File: config.mk
export PLATFORM = ihp-sg13g2
export DESIGN_NAME = wb_port_arbiter
export DESIGN_NICKNAME = d
export VERILOG_FILES = /design/src/rtl/wb_port_arbiter_pkg.sv /design/src/rtl/wb_out_reg.sv /design/src/rtl/wb_port_arbiter.sv
export SDC_FILE = /design/constraint.sdc
export NUM_CORES = 1
export LEC_CHECK = 0
export ABC_AREA = 0
export CORE_MARGIN = 20
export CORE_UTILIZATION = 66
export CTS_BUF_LIST = sg13g2_buf_16
export CTS_CLUSTER_DIAMETER = 50
export CTS_CLUSTER_SIZE = 8
export DETAILED_ROUTE_END_ITERATION = 6
export DONT_BUFFER_PORTS = 1
export GPL_ROUTABILITY_DRIVEN = 0
export PLACE_DENSITY = 0.88
export SLEW_MARGIN = 0
export SYNTH_ARGS = -nofsm -noshare
export SYNTH_HDL_FRONTEND = slang
export SYNTH_SLANG_ARGS = --single-unit
File: constraint.sdc
create_clock -name clk -period 3.2 [get_ports clk]
set_input_delay 0.48 -clock clk [delete_from_list [all_inputs] [get_ports clk]]
set_output_delay 0.48 -clock clk [all_outputs]
set_load 0.03 [all_outputs]
File: src/rtl/wb_port_arbiter_pkg.sv
// Shared definitions for the writeback port arbiter: source encodings and
// the width of the source-1 starvation counter.
package wb_port_arbiter_pkg;

    localparam logic SRC_ALU = 1'b0;
    localparam logic SRC_LSU = 1'b1;

    // Bits needed to count 0..starve_max inclusive (never less than 1).
    function automatic int starve_cnt_w(input int starve_max);
        return (starve_max < 1) ? 1 : $clog2(starve_max + 1);
    endfunction

endpackage

File: src/rtl/wb_out_reg.sv
// Load-enabled register with asynchronous active-high reset to zero.
module wb_out_reg #(
    parameter int W = 8
) (
    input  logic         clk,
    input  logic         rst,
    input  logic         ld_en,
    input  logic [W-1:0] d,
    output logic [W-1:0] q
);

    // Capture d only when ld_en is set; otherwise keep the last value.
    always_ff @(posedge clk or posedge rst) begin
        if (rst) begin
            q <= '0;
        end else if (ld_en) begin
            q <= d;
        end
    end

endmodule

File: src/rtl/wb_port_arbiter.sv
// Arbitrates the single register-file write port between the ALU result
// path (source 0) and the LSU/MDU result path (source 1). The ALU wins by
// default; source 1 is promoted once it has lost STARVE_MAX cycles while
// valid. The winner is registered and drives the register file next cycle.
module wb_port_arbiter
    import wb_port_arbiter_pkg::*;
#(
    parameter int DW         = 32,
    parameter int AW         = 5,
    parameter int STARVE_MAX = 3
) (
    input  logic          clk,
    input  logic          rst,
    input  logic          hold,
    input  logic          s0_valid,
    output logic          s0_ready,
    input  logic [AW-1:0] s0_rd,
    input  logic [DW-1:0] s0_data,
    input  logic          s1_valid,
    output logic          s1_ready,
    input  logic [AW-1:0] s1_rd,
    input  logic [DW-1:0] s1_data,
    output logic          rf_we,
    output logic [AW-1:0] rf_waddr,
    output logic [DW-1:0] rf_wdata,
    output logic          rf_wsrc,
    output logic          starved
);

    localparam int            CW      = starve_cnt_w(STARVE_MAX);
    localparam logic [CW-1:0] CNT_MAX = CW'(STARVE_MAX);
    localparam int            OW      = AW + DW + 1;

    logic [CW-1:0] starve_cnt;
    logic [CW-1:0] starve_cnt_nxt;

    logic          xfer_p0;
    logic          win_p0;
    logic [AW-1:0] rd_p0;
    logic [DW-1:0] data_p0;
    logic [OW-1:0] out_q_p1;

    // Grant selection, winner mux and next starvation count.
    always_comb begin
        starved        = (starve_cnt == CNT_MAX);
        s1_ready       = !hold && s1_valid && (!s0_valid || starved);
        s0_ready       = !hold && s0_valid && !(s1_valid && starved);
        xfer_p0        = s0_ready || s1_ready;
        win_p0         = s1_ready ? SRC_LSU : SRC_ALU;
        rd_p0          = s1_ready ? s1_rd   : s0_rd;
        data_p0        = s1_ready ? s1_data : s0_data;
        starve_cnt_nxt = starve_cnt;
        if (s1_ready) begin
            starve_cnt_nxt = '0;
        end else if (s1_valid && (starve_cnt != CNT_MAX)) begin
            // Losing cycles count even while held downstream.
            starve_cnt_nxt = starve_cnt + 1'b1;
        end
    end

    // Starvation counter register.
    always_ff @(posedge clk or posedge rst) begin
        if (rst) begin
            starve_cnt <= '0;
        end else begin
            starve_cnt <= starve_cnt_nxt;
        end
    end

    // ---- stage p0 -> p1: registered write port ----

    // Write enable reloads every cycle; writes to x0 are accepted but dropped.
    always_ff @(posedge clk or posedge rst) begin
        if (rst) begin
            rf_we <= 1'b0;
        end else begin
            rf_we <= xfer_p0 && (rd_p0 != '0);
        end
    end

    wb_out_reg #(
        .W (OW)
    ) u_out_reg (
        .clk   (clk),
        .rst   (rst),
        .ld_en (xfer_p0),
        .d     ({rd_p0, data_p0, win_p0}),
        .q     (out_q_p1)
    );

    assign {rf_waddr, rf_wdata, rf_wsrc} = out_q_p1;

endmodule

File: ihp-sg13g2_excerpts/config.mk
# Some lines of ihp-sg13g2/config.mk
# The design's config.mk overrides what is set with ?=.
export DONT_USE_CELLS += \
sg13g2_lgcp_1 \
sg13g2_sighold \
sg13g2_slgcp_1 \
sg13g2_dfrbp_2
export CORE_MARGIN ?= 17.5
export PLACE_DENSITY ?= 0.65
export MIN_ROUTING_LAYER    ?= Metal2
export MAX_ROUTING_LAYER    ?= Metal5
File: ihp-sg13g2_excerpts/tech.lef
# Some lines of ihp-sg13g2/lef/sg13g2_tech.lef
LAYER Metal1
  TYPE ROUTING ;
  DIRECTION HORIZONTAL ;
  PITCH 0.42 ;
  WIDTH 0.16 ;
END Metal1
LAYER Metal2
  TYPE ROUTING ;
  DIRECTION VERTICAL ;
  PITCH 0.48 ;
  WIDTH 0.20 ;
END Metal2
LAYER Metal3
  TYPE ROUTING ;
  DIRECTION HORIZONTAL ;
  PITCH 0.42 ;
  WIDTH 0.20 ;
END Metal3
LAYER Metal4
  TYPE ROUTING ;
  DIRECTION VERTICAL ;
  PITCH 0.48 ;
  WIDTH 0.20 ;
END Metal4
LAYER Metal5
  TYPE ROUTING ;
  DIRECTION HORIZONTAL ;
  PITCH 0.42 ;
  WIDTH 0.20 ;
END Metal5
# Some lines of ihp-sg13g2/lef/sg13g2_stdcell.lef
SITE CoreSite
  CLASS CORE ;
  SIZE 0.48 BY 3.78 ;
END CoreSite
File: ihp-sg13g2_excerpts/setRC.tcl
# Some lines of ihp-sg13g2/setRC.tcl
# Resistance in kohm and capacitance in pF, per um of wire. Final timing uses extracted values instead.
set_layer_rc -layer Metal2 -resistance 2.53519E-03 -capacitance 1.69121E-04
set_layer_rc -layer Metal3 -resistance 1.54329E-03 -capacitance 1.82832E-04
set_layer_rc -layer Metal4 -resistance 6.31424E-04 -capacitance 1.66454E-04
set_layer_rc -layer Metal5 -resistance 6.84051E-04 -capacitance 8.57431E-05
set_wire_rc -signal -resistance 2.07259E-03 -capacitance 1.73072E-04
set_wire_rc -clock -resistance 2.48603E-03 -capacitance 1.44812E-04
File: ihp-sg13g2_excerpts/cells.lib
/* Parts of the Liberty data used for synthesis and timing (excerpt, values as in the source). It
   holds, for a selection of cell families, the type with the most instances after synthesis of run
   1. It also covers part of the worst setup path after synthesis of run 1. Some of that path's arcs
   have their delay table, with only the index points near the path's slews and loads. Where several
   tables fit an arc's edges, the slowest sets its delay; tables that set no delay on this path are
   left out. The other tables are samples, cut to their first index points. Everything else is left
   out. */
/* ihp-sg13g2/lib/sg13g2_stdcell_typ_1p20V_25C.lib */
library (sg13g2_stdcell_typ_1p20V_25C) {
  delay_model : table_lookup;
  capacitive_load_unit (1,pf);
  leakage_power_unit : "1pW";
  time_unit : "1ns";
  voltage_unit : "1V";
  nom_temperature : 25;
  nom_voltage : 1.2;
  operating_conditions (sg13g2_stdcell_typ_1p20V_25C) {
    process : 1;
    temperature : 25;
    voltage : 1.2;
  }
  power_lut_template (POWER_7x7ds1) {
    variable_1 : input_transition_time;
    variable_2 : total_output_net_capacitance;
  }
  lu_table_template (TIMING_DELAY_7x7ds1) {
    variable_1 : input_net_transition;
    variable_2 : total_output_net_capacitance;
  }
  power_lut_template (passive_POWER_7x1ds1) {
    variable_1 : input_transition_time;
  }
  cell (sg13g2_a21o_1) {
    area : 12.7008;
    pin (X) {
      direction : "output";
      function : "((A1*A2)+B1)";
      max_capacitance : 0.3;
      timing () {
        related_pin : "B1";
        timing_sense : positive_unate;
        timing_type : combinational;
        when : "(A1 * !A2)";
        cell_fall (TIMING_DELAY_7x7ds1) {
          index_1 ("0.0186, 0.0966");
          index_2 ("0.001, 0.0234, 0.039");
          values ( \
            "0.0901402, 0.154753, 0.190701", \
            "0.12255, 0.187535, 0.223801" \
          );
        }
      }
    }
    pin (A1) {
      direction : "input";
      capacitance : 0.00271758;
    }
    pin (A2) {
      direction : "input";
      capacitance : 0.00280734;
    }
    pin (B1) {
      direction : "input";
      capacitance : 0.00263163;
    }
  }
  cell (sg13g2_buf_2) {
    area : 9.072;
    pin (X) {
      direction : "output";
      function : "A";
      max_capacitance : 0.6;
      timing () {
        related_pin : "A";
        timing_sense : positive_unate;
        timing_type : combinational;
        cell_rise (TIMING_DELAY_7x7ds1) {
          index_1 ("0.0186, 0.0966");
          index_2 ("0.0468, 0.078");
          values ( \
            "0.126202, 0.169967", \
            "0.164723, 0.20844" \
          );
        }
      }
    }
    pin (A) {
      direction : "input";
      capacitance : 0.00261926;
    }
  }
  cell (sg13g2_dfrbpq_1) {
    area : 48.9888;
    cell_leakage_power : 510.516;
    pin (Q) {
      direction : "output";
      function : "IQ";
      max_capacitance : 0.3;
    }
    pin (CLK) {
      direction : "input";
      capacitance : 0.00276968;
      internal_power () {
        rise_power (passive_POWER_7x1ds1) {
          index_1 ("0.0186, 0.0966, 0.174");
          values ( \
            "0.0110468, 0.0106605, 0.0106869" \
          );
        }
      }
    }
    pin (D) {
      direction : "input";
      capacitance : 0.00141962;
    }
    pin (RESET_B) {
      direction : "input";
      capacitance : 0.00508666;
    }
    ff (IQ,IQN) {
      clear : "RESET_B'";
      clocked_on : "CLK";
      next_state : "D";
    }
  }
  cell (sg13g2_inv_1) {
    area : 5.4432;
    cell_leakage_power : 63.0032;
    pin (Y) {
      direction : "output";
      function : "!(A)";
      max_capacitance : 0.3;
      timing () {
        related_pin : "A";
        timing_sense : negative_unate;
        timing_type : combinational;
        cell_rise (TIMING_DELAY_7x7ds1) {
          index_1 ("0.0186, 0.0966");
          index_2 ("0.001, 0.0234");
          values ( \
            "0.0205647, 0.0848969", \
            "0.0398334, 0.127379" \
          );
        }
      }
    }
    pin (A) {
      direction : "input";
      capacitance : 0.00286745;
    }
  }
  cell (sg13g2_nand2_1) {
    area : 7.2576;
    cell_leakage_power : 81.2456;
    pin (Y) {
      direction : "output";
      function : "!(A*B)";
      max_capacitance : 0.3;
      internal_power () {
        related_pin : "B";
        rise_power (POWER_7x7ds1) {
          index_1 ("0.0186, 0.0966, 0.174");
          index_2 ("0.001, 0.0234");
          values ( \
            "0.00191815, 0.00206323", \
            "0.00176814, 0.00192937", \
            "0.00188254, 0.00186873" \
          );
        }
      }
    }
    pin (A) {
      direction : "input";
      capacitance : 0.00288593;
    }
    pin (B) {
      direction : "input";
      capacitance : 0.00297812;
    }
  }
  cell (sg13g2_nand2b_1) {
    area : 9.072;
    pin (Y) {
      direction : "output";
      function : "!(!A_N*B)";
      max_capacitance : 0.3;
      timing () {
        related_pin : "A_N";
        timing_sense : positive_unate;
        timing_type : combinational;
        cell_fall (TIMING_DELAY_7x7ds1) {
          index_1 ("0.0186, 0.0966");
          index_2 ("0.001, 0.0234, 0.039");
          values ( \
            "0.0626503, 0.158686, 0.222765", \
            "0.0948581, 0.191487, 0.25572" \
          );
        }
      }
    }
    pin (A_N) {
      direction : "input";
      capacitance : 0.00224218;
    }
    pin (B) {
      direction : "input";
      capacitance : 0.00302537;
    }
  }
}
# Word level (Yosys, flattened, before mapping)
# Cells that the tools add are included.
[classes] muxes=5 n_addsub=1 n_reduce_logical=14 eq_ne=2
[op_table] operator="$mux 32" count=1
[op_table] operator="$logic_and 1x1->1" count=7
[op_table] operator="$mux 5" count=1
[op_table] operator="$reduce_bool 5->1" count=1
[op_table] operator="$mux 2" count=2
[op_table] operator="$logic_not 1->1" count=3
[op_table] operator="$add 2x1->2 const B" count=1
[op_table] operator="$eq 2x2->1 const B" count=1
[op_table] operator="$logic_or 1x1->1" count=2
[op_table] operator="$ne 2x2->1 const B" count=1
[op_table] operator="$reduce_bool 2->1" count=1
[op_table] operator="$mux 1" count=1
[totals] elab_cells=25 ff_bits=41 output_inout_bits=42 input_bits=79

# Depth between registers and ports, before layout
# Gate-level depths: netlist of run 1.
[depth] word_depth=6 mapped_depth=6 ltp_nobuf=5

# Hierarchy
# Synthesis of run 1 repeated with hierarchy kept, for this count alone.
[hier_totals] cells_unflattened=146 hier_area_um2=3859.2
[by_module_without_submodules] module="wb_out_reg" instances=1 area_per_inst_um2=2730.7 seq_area_each_um2=1861.6 cells_per_inst=81
[by_module_without_submodules] module="wb_port_arbiter" instances=1 area_per_inst_um2=1128.6 seq_area_each_um2=147.0 cells_per_inst=65

# Worst setup path after synthesis of run 1
# Ideal clock, no wire load.
[synth_timing] kind="input to output" startpoint="in hold" endpoint="out s1_ready" path_stages=4 required_time_ps=2720 arrival_ps=887 path_slack_ps=1833 path_buffers=1 path_cell_list="nand2b_1 a21o_1 inv_1 buf_2"
[synth_between] elab_chain_len=3
[synth_lines] item="start: declaration" line="wb_port_arbiter.sv:14" source="input logic hold,"
[synth_lines] item="$logic_not 1->1" line="wb_port_arbiter.sv:46" source="s1_ready = !hold && s1_valid && (!s0_valid || starved);"
[synth_lines] item="$logic_and 1x1->1 (2 in series)" line="wb_port_arbiter.sv:46"
[synth_lines] item="end: declaration" line="wb_port_arbiter.sv:20" source="output logic s1_ready,"
# No other way between the ends.

# Final worst setup path of run 1
[layout_timing] startpoint="in hold" endpoint="reg u_out_reg.q[18]"
[layout_between] elab_chain_len=4 word_cells_on_any_way=7 classes_between="mux: 1; reduce/logical: 6"
[layout_lines] item="$logic_not 1->1 *" line="wb_port_arbiter.sv:46"
[layout_lines] item="$logic_and 1x1->1 * (2 in series)" line="wb_port_arbiter.sv:46"
[layout_lines] item="named net s1_ready" line="wb_port_arbiter.sv:20"
[layout_lines] item="$mux 32 / $logic_or 1x1->1 (equally long branches)" line="wb_port_arbiter.sv:51, wb_port_arbiter.sv:48"
[layout_lines] item="end signal: assignment" line="wb_out_reg.sv:15" source="q <= '0;"
[layout_lines] item="end signal: assignment" line="wb_out_reg.sv:17" source="q <= d;"
[layout_lines] item="end: declaration" line="wb_out_reg.sv:9" source="output logic [W-1:0] q"
# Mark *: on every way through the listed nets, which the timed path passes. The rest lies on a longest branch.
# A chain may end at the register's enable or synchronous reset.

# Cells and area after synthesis of run 1, for the excerpt's cell types
[synth_cell_usage] lib_cell="inv_1" count=42 total_area_um2=228.6
[synth_cell_usage] lib_cell="dfrbpq_1" count=41 total_area_um2=2008.5
[synth_cell_usage] lib_cell="nand2_1" count=40 total_area_um2=290.3
[synth_cell_usage] lib_cell="buf_2" count=11 total_area_um2=99.8
[synth_cell_usage] lib_cell="a21o_1" count=2 total_area_um2=25.4
[synth_cell_usage] lib_cell="nand2b_1" count=1 total_area_um2=9.1
[synth_cell_usage] lib_cell="types not in the excerpt (7)" count=91 total_area_um2=891.3
[synth_cell_usage] lib_cell="total" count=228 total_area_um2=3553.0

# Worst setup path after synthesis of run 1, arc by arc
# Ideal clock, no wire load.
[synth_launch] kind="input to output" port_arrival_ns=0.4800
[synth_path_arcs] lib_cell="nand2b_1" pins="A_N to Y" edge_in_out="fall to fall" input_transition_ns=0.0000 load_cap_pF=0.0026 cell_delay_ns=0.0617
[synth_path_arcs] lib_cell="a21o_1" pins="B1 to X" edge_in_out="fall to fall" input_transition_ns=0.0306 load_cap_pF=0.0076 cell_delay_ns=0.1142
[synth_path_arcs] lib_cell="inv_1" pins="A to Y" edge_in_out="fall to rise" input_transition_ns=0.0411 load_cap_pF=0.0138 cell_delay_ns=0.0665
[synth_path_arcs] lib_cell="buf_2" pins="A to X" edge_in_out="rise to rise" input_transition_ns=0.0664 load_cap_pF=0.0573 cell_delay_ns=0.1646
[synth_path_end] arrival_ns=0.8870 required_time_ns=2.7200 path_slack_ns=1.8330

==> metrics.cfg, run 1 <==
[status]
outcome = finished clean

[worst_setup_path]
arrival_ns = 1.57
required_ns = 3.22
critPathKind = in -> reg
crit_path_max_fanout = 8
crit_path_end_kind = flop
start_kind = primary input

[timing]
tightest_slew_ns = 0.2920
period_needed_ns = 1.550
setup_tns_ns = 0
rsz0062_at_grt = no
drv_slew = 0
setup_violations = 0
skew_ns = 0.003267
finalCritPeriodShare = 0.4842
hold_viol = 0
maxSlewHeadroom = 0.8835
fmax_mhz = 645.4
fanout_violations = 0

[cells_and_area]
final_cells = 255
finalNetCount = 329
diodes = 0
utilization = 0.8180
drive_above_1_share = 0.03529
fillers = 180
area.growth.synth_to_final_pct = 14.24

[grt]
grt_usage = 0.09779
grt_pass1_vias = 1659
grt_pass1_wl_microns = 12950
grt_use_metal3 = 0.1483
global_route.usage.metal2 = 0.2554
grt_max_degree = 9
grtUsagemetal4 = 0.001140
antenna_found_initial = 0
grt_busiest_layer = Metal2
grt_overflow_total = 0

[synthesis]
yosysTopAreaCell = dfrbpq_1
yosys_most_used_dff = dfrbpq_1
yosys_warnings = 1
ys_seq_elements = 41
syn_nets = 307
synthCells = 228
yosysSeqAreaShare = 0.5653
netlist_area_sq_mm = 0.003554
synth_area_leaders = dfrbpq_1 57%, a22oi_1 11%, a21oi_1 10%, nand2_1 8.2%, inv_1 6.4%
yosysMostFrequentCell = inv_1
syn_avg_cell_area_sq_um = 15.59
synth_common_cells = 42 x inv_1, 41 x dfrbpq_1, 40 x nand2_1
synth_cell_types = 13
synth_top_cell_area_share = 0.5653

[floorplan]
start_util = 0.7160
core.rowCount = 18
dieArea_sq_mm = 0.01286
coreArea_sq_mm = 0.004964
taps = 0
fp.dieW_microns = 113.4
io_pins = 121
die-height_microns = 113.4

[run]
maxCapViolations = 0

[min_path]
min_path_type = reg -> reg

[placement]
dp_cells = 239
port_buffers = 0
dp_hpwl_microns = 7373

[drt]
wl_per_cell_microns = 35.57
viasPerCell = 6.635
drc = 0
via_count = 1692
firstDrtPassIters = 4
drt_iter0_markers = 79
drtAntennaViolNets = 0
drt-total-wl_microns = 9071

[clock_tree]
post-cts-setup-buffer-count = 0
cts_root_buf = buf_16
hold_buffers = 0
cts_sinks = 41
cts_tree = done
path_clk_slew_ns = 0.02
cts_buffers = 9
clockBufferDepth = 2
htree_num_levels = 3
clk_latency_ns = 0.16
cts-resized-gates = 0

[power_and_ir_drop]
powerDensity_mw_per_mm2 = 385.7
peakVddDrop_mv = 3.763
leakage_nw = 91.17

## path summary, 6_finish.rpt
check / from / to / slack (ns) / cells past startpoint
worst max register to register: starve_cnt[0] / u_out_reg.q[18] / 1.74 / 7
worst max-delay path: hold / u_out_reg.q[18] / 1.65 / 7
min in group asynchronous: rst / u_out_reg.q[17] / 0.58 / 1
worst min register to register: starve_cnt[1] / starve_cnt[1] / 0.32 / 2
worst min-delay path: starve_cnt[1] / starve_cnt[1] / 0.32 / 2
max in group asynchronous: rst / u_out_reg.q[0] / 2.08 / 3
## report_power, final
part / switching [mW] / total [mW] / internal (mW)
combinational: 0.0772 / 0.117 / 0.0395
sequential: 0.0992 / 0.867 / 0.768
clock: 0.167 / 0.582 / 0.415
## placed cells by master (no fill, tap or decap), drive strengths merged
cell,n
a21o,2
a21oi,39
a22oi,37
buf,36
dfrbpq,41
inv,49
nand2,40
nand2b,1
nor2,1
nor3,3
o21ai,4
or4,2
## metrics by stage
step,power [mW],cell area [sq um],hold slack (ns),setup WS [ns]
finish,1.566,4061,0.3163,1.650
floorplan,0.9441,3554,0.2717,1.798
global route,1.610,4061,0.3284,1.531
CTS,1.570,4061,0.3153,1.660
detailed placement,0.9862,3614,0.3088,1.524
global placement,0.9752,3614,0.2847,1.565
## logic make-up (layout without fill, tap and decap cells)
kind of cell / count (synthesis) / in the layout / share of synthesized area
simple gates: 47 / 47 / 0.1021
compound gates: 82 / 82 / 0.2299
flops: 41 / 41 / 0.5653
buf+inv: 58 / 85 / 0.1026
## state kept, by name (all words and copies together) (netlist names)
signal	flops
rf_we	1
starve_cnt	2
u_out_reg.q	38
## worst max-delay path: stages
cell and delay [ns]:
nand2b_1 0.07, a21o_1 0.18, inv_1 0.22, buf_1 0.22, buf_1 0.20, a21oi_1 0.11, a22oi_1 0.09
## layer usage
metal   share of wire  wire length (microns)  up-vias
Metal1              -                      -      850
Metal2           0.52                   4724      762
Metal3           0.44                   3954       78
Metal4          0.040                    361        2
Metal5         0.0033                     30        -
## final cells by class
type	instances	area, sq um	share of cell area
clock buffers	9	408.2	0.1005
inverters	42	228.6	0.05630
clock inverters	7	38.10	0.009383
flip-flops and latches	41	2009	0.4946
repair buffers	27	196.0	0.04826
multi-input cells	129	1181	0.2909
No activity file was read; power rests on OpenSTA's default activity.
==> run 2: changes to the inputs <==
- ABC_AREA: 0 -> 1
- CORE_UTILIZATION: 66 -> 61
- PLACE_DENSITY: 0.88 -> 0.82
- clock period: 3.2 -> 1.6 ns (I/O delays scaled with it)
==> run 2 against run 1 <==
  * Synthesized area up 2.6%
  * Via count is 2.9% lower
  * Non-clock buffer count up 7
  * Sequential cell count did not move
  * Count of clock-buffer cells in the layout unchanged
  * Core utilization down 6.4 points
  * Sequential share of layout area down 1.2 points
  * Synthesized cell count increased by 0.44%
  * Cell area rose by 2.5%
  * Critical path type is now reg -> reg
  * First-iteration DRC count fell by 5.1%
  * Register-to-register slack worse by 1.5 ns
==> metrics.cfg, run 2 <==
[status]
outcome = finished clean

[cells_and_area]
final_cell_mix = 45 x nand2_1, 44 x inv_1, 41 x dfrbpq_1
top_regs = u_out_reg.q (38), starve_cnt (2), rf_we (1)
area.growth.synth_to_final_pct = 14.14  ; about the same
fin_area_sq_mm = 0.004160  ; +2.5%
diodes = 0  ; unchanged
largest-register = u_out_reg.q
utilization = 0.7543  ; -0.06371
drive_above_1_share = 0.05682  ; +0.02152
fillers = 228  ; +27%
largest_reg_flops = 38  ; unchanged
final_common_cell = nand2_1
final_cells = 264  ; +3.5%
finalNetCount = 338  ; +2.7%

[worst_setup_path]
start_kind = flop
critPathKind = reg -> reg
crit_buf_inv = 3  ; unchanged
r2r-start = starve_cnt[0]
arrival_ns = 1.36  ; -0.21 ns
slowest_stage = dfrbpq_1
critPathTopFamily = buffers and inverters
path_cells = nand2_1 > inv_1 > a21oi_1 > nor2_1 > buf_1 > buf_1 > a21oi_1 > a22oi_1
required_ns = 1.63  ; -1.59 ns
crit_start = starve_cnt[0]
critPathMaxStageDelay_ns = 0.19  ; -0.03 ns
crit_path_end_kind = flop
crit_path_max_fanout = 8  ; unchanged

[placement]
dp_hpwl_microns = 6937  ; -5.9%
post_dp_cell_area_sq_mm = 0.003714  ; +2.8%
dp_cells = 248  ; +3.8%
port_buffers = 0  ; unchanged
pre_cts_ws_ns = 0.2727  ; -1.252 ns

[clock_tree]
cts_root_buf = buf_16
cts_sinks = 41  ; unchanged
post-cts-setup-buffer-count = 0  ; unchanged
hold_buffers = 0  ; unchanged
clk_latency_ns = 0.16  ; about the same
cts-resized-gates = 0  ; unchanged
cts_tree = done
clockBufferDepth = 2  ; unchanged
path_clk_slew_ns = 0.02  ; about the same
cts_buffers = 9  ; unchanged
htree_num_levels = 3  ; unchanged

[drt]
drc = 0  ; unchanged
drt-total-wl_microns = 8364  ; -7.8%
wirelength_metal2_microns = 4513  ; -4.5%
firstDrtPassIters = 4  ; unchanged
drt_iter0_markers = 75  ; -5.1%
wl_metal3_microns = 3692  ; -6.6%
wl_per_cell_microns = 31.68  ; -11%
via_count = 1643  ; -2.9%
top_layer = Metal4
metal4WireLength_microns = 157  ; -57%
drtAntennaViolNets = 0  ; unchanged
viasPerCell = 6.223  ; -6.2%

[timing]
period_needed_ns = 1.338
rsz0062_at_grt = no
setup_tns_ns = 0  ; unchanged
hold_viol = 0  ; unchanged
maxSlewHeadroom = 0.9138  ; +0.03024
finalCritPeriodShare = 0.8365
fanout_violations = 0  ; unchanged
skew_ns = 0.002525  ; -0.0007426 ns
setup_violations = 0  ; unchanged
holdWs_ns = 0.1932  ; -0.1232 ns
tightest_slew_ns = 0.2162  ; -0.07583 ns
layout_setup_ws_ns = 0.2616  ; -1.389 ns
fmax_mhz = 747.2
drv_slew = 0  ; unchanged

[grt]
grt_pass1_vias = 1728  ; +4.2%
antenna_found_initial = 0  ; unchanged
grt_max_degree = 9  ; unchanged
grt_pass1_wl_microns = 12420  ; -4.1%
grt_overflow_total = 0  ; unchanged
grt_usage = 0.08400  ; -0.01379

[floorplan]
die-height_microns = 117.3  ; +3.5%
core.rowCount = 19  ; +1
io_pins = 121  ; unchanged
coreArea_sq_mm = 0.005516  ; +11%
taps = 0  ; unchanged
fp.dieW_microns = 117.3  ; +3.5%
start_util = 0.6609  ; -0.05515
dieArea_sq_mm = 0.01376  ; +7.0%

[synthesis]
yosysSeqAreaShare = 0.5512  ; -0.01410
yosysMostFrequentCell = nand2_1
yosysTopAreaCell = dfrbpq_1
syn_nets = 308  ; +0.33%
synth_common_cells = 45 x nand2_1, 41 x dfrbpq_1, 37 x inv_1
synth_top_cell_area_share = 0.5512  ; -0.01410
ys_seq_elements = 41  ; unchanged
syn_avg_cell_area_sq_um = 15.92  ; +2.1%
synth_area_leaders = dfrbpq_1 55%, a22oi_1 9.5%, a21oi_1 9.0%, nand2_1 9.0%, inv_1 5.5%
netlist_area_sq_mm = 0.003645  ; +2.6%
yosys_most_used_dff = dfrbpq_1
synthCells = 229  ; +0.44%
synth_cell_types = 20  ; +7
yosys_warnings = 1  ; unchanged

[power_and_ir_drop]
leakage_nw = 117.0  ; +28%
powerDensity_mw_per_mm2 = 952.0  ; +150%
peakVddDrop_mv = 8.560  ; +130%
p_total_mw = 3.961  ; +150%

[min_path]
hp-start = s0_data[2]
min_path_type = in -> reg

[run]
maxCapViolations = 0  ; unchanged

==> run 2: cell types whose count changed in the layout (fill, tap and decap cells not counted), sizes merged <==
cell    before  now
nor2         1    4
nor2b        0    1
buf         36   43
o21ai        4    1
nand2b       1    3
or4          2    0
a21o         2    1
nand2       40   47
a22oi       37   32
nand3        0    5
mux2         0    4
inv         49   46
a21oi       39   36
nor3         3    0
==> run 2: final cells by class <==
type,count,area [sq um],area share
clock buffer,9,408.2,0.09812
clock inverter,7,38.10,0.009158
inverter,39,219.5,0.05277
multi-input combinational,134,1232,0.2961
sequential,41,2009,0.4828
timing repair buffer,34,254.0,0.06106
==> run 2: report_power, final <==
part / internal [mW] / total [mW] / switching (mW)
registers: 1.85 / 2.32 / 0.477
clock network: 0.829 / 1.16 / 0.329
logic: 0.190 / 0.478 / 0.288
==> run 2: routing by layer <==
layer,GRT usage,vias to the layer above
Metal5,0,-
Metal4,0,0
Metal3,0.1320,30
Metal2,0.2144,757
Metal1,-,856
==> run 2: cells by family (layout without fill, tap and decap cells) <==
family                 Yosys count  after routing  synth area share
and+or+nand+nor                 60             60            0.1270
buffers and inverters           54             89            0.1110
DFF                             41             41            0.5512
AOI/OAI and AO/OA               70             70            0.1909
muxes                            4              4           0.01992
==> run 2: worst paths after layout <==
check | slack, ns | to | cells after the start
setup / recovery | 0.26 | u_out_reg.q[30] | 8
min in group asynchronous | 0.37 | u_out_reg.q[23] | 1
hold / removal | 0.19 | u_out_reg.q[3] | 2
max in group asynchronous | 0.83 | u_out_reg.q[29] | 3
setup reg to reg | 0.26 | u_out_reg.q[30] | 8
hold reg to reg | 0.30 | starve_cnt[1] | 2
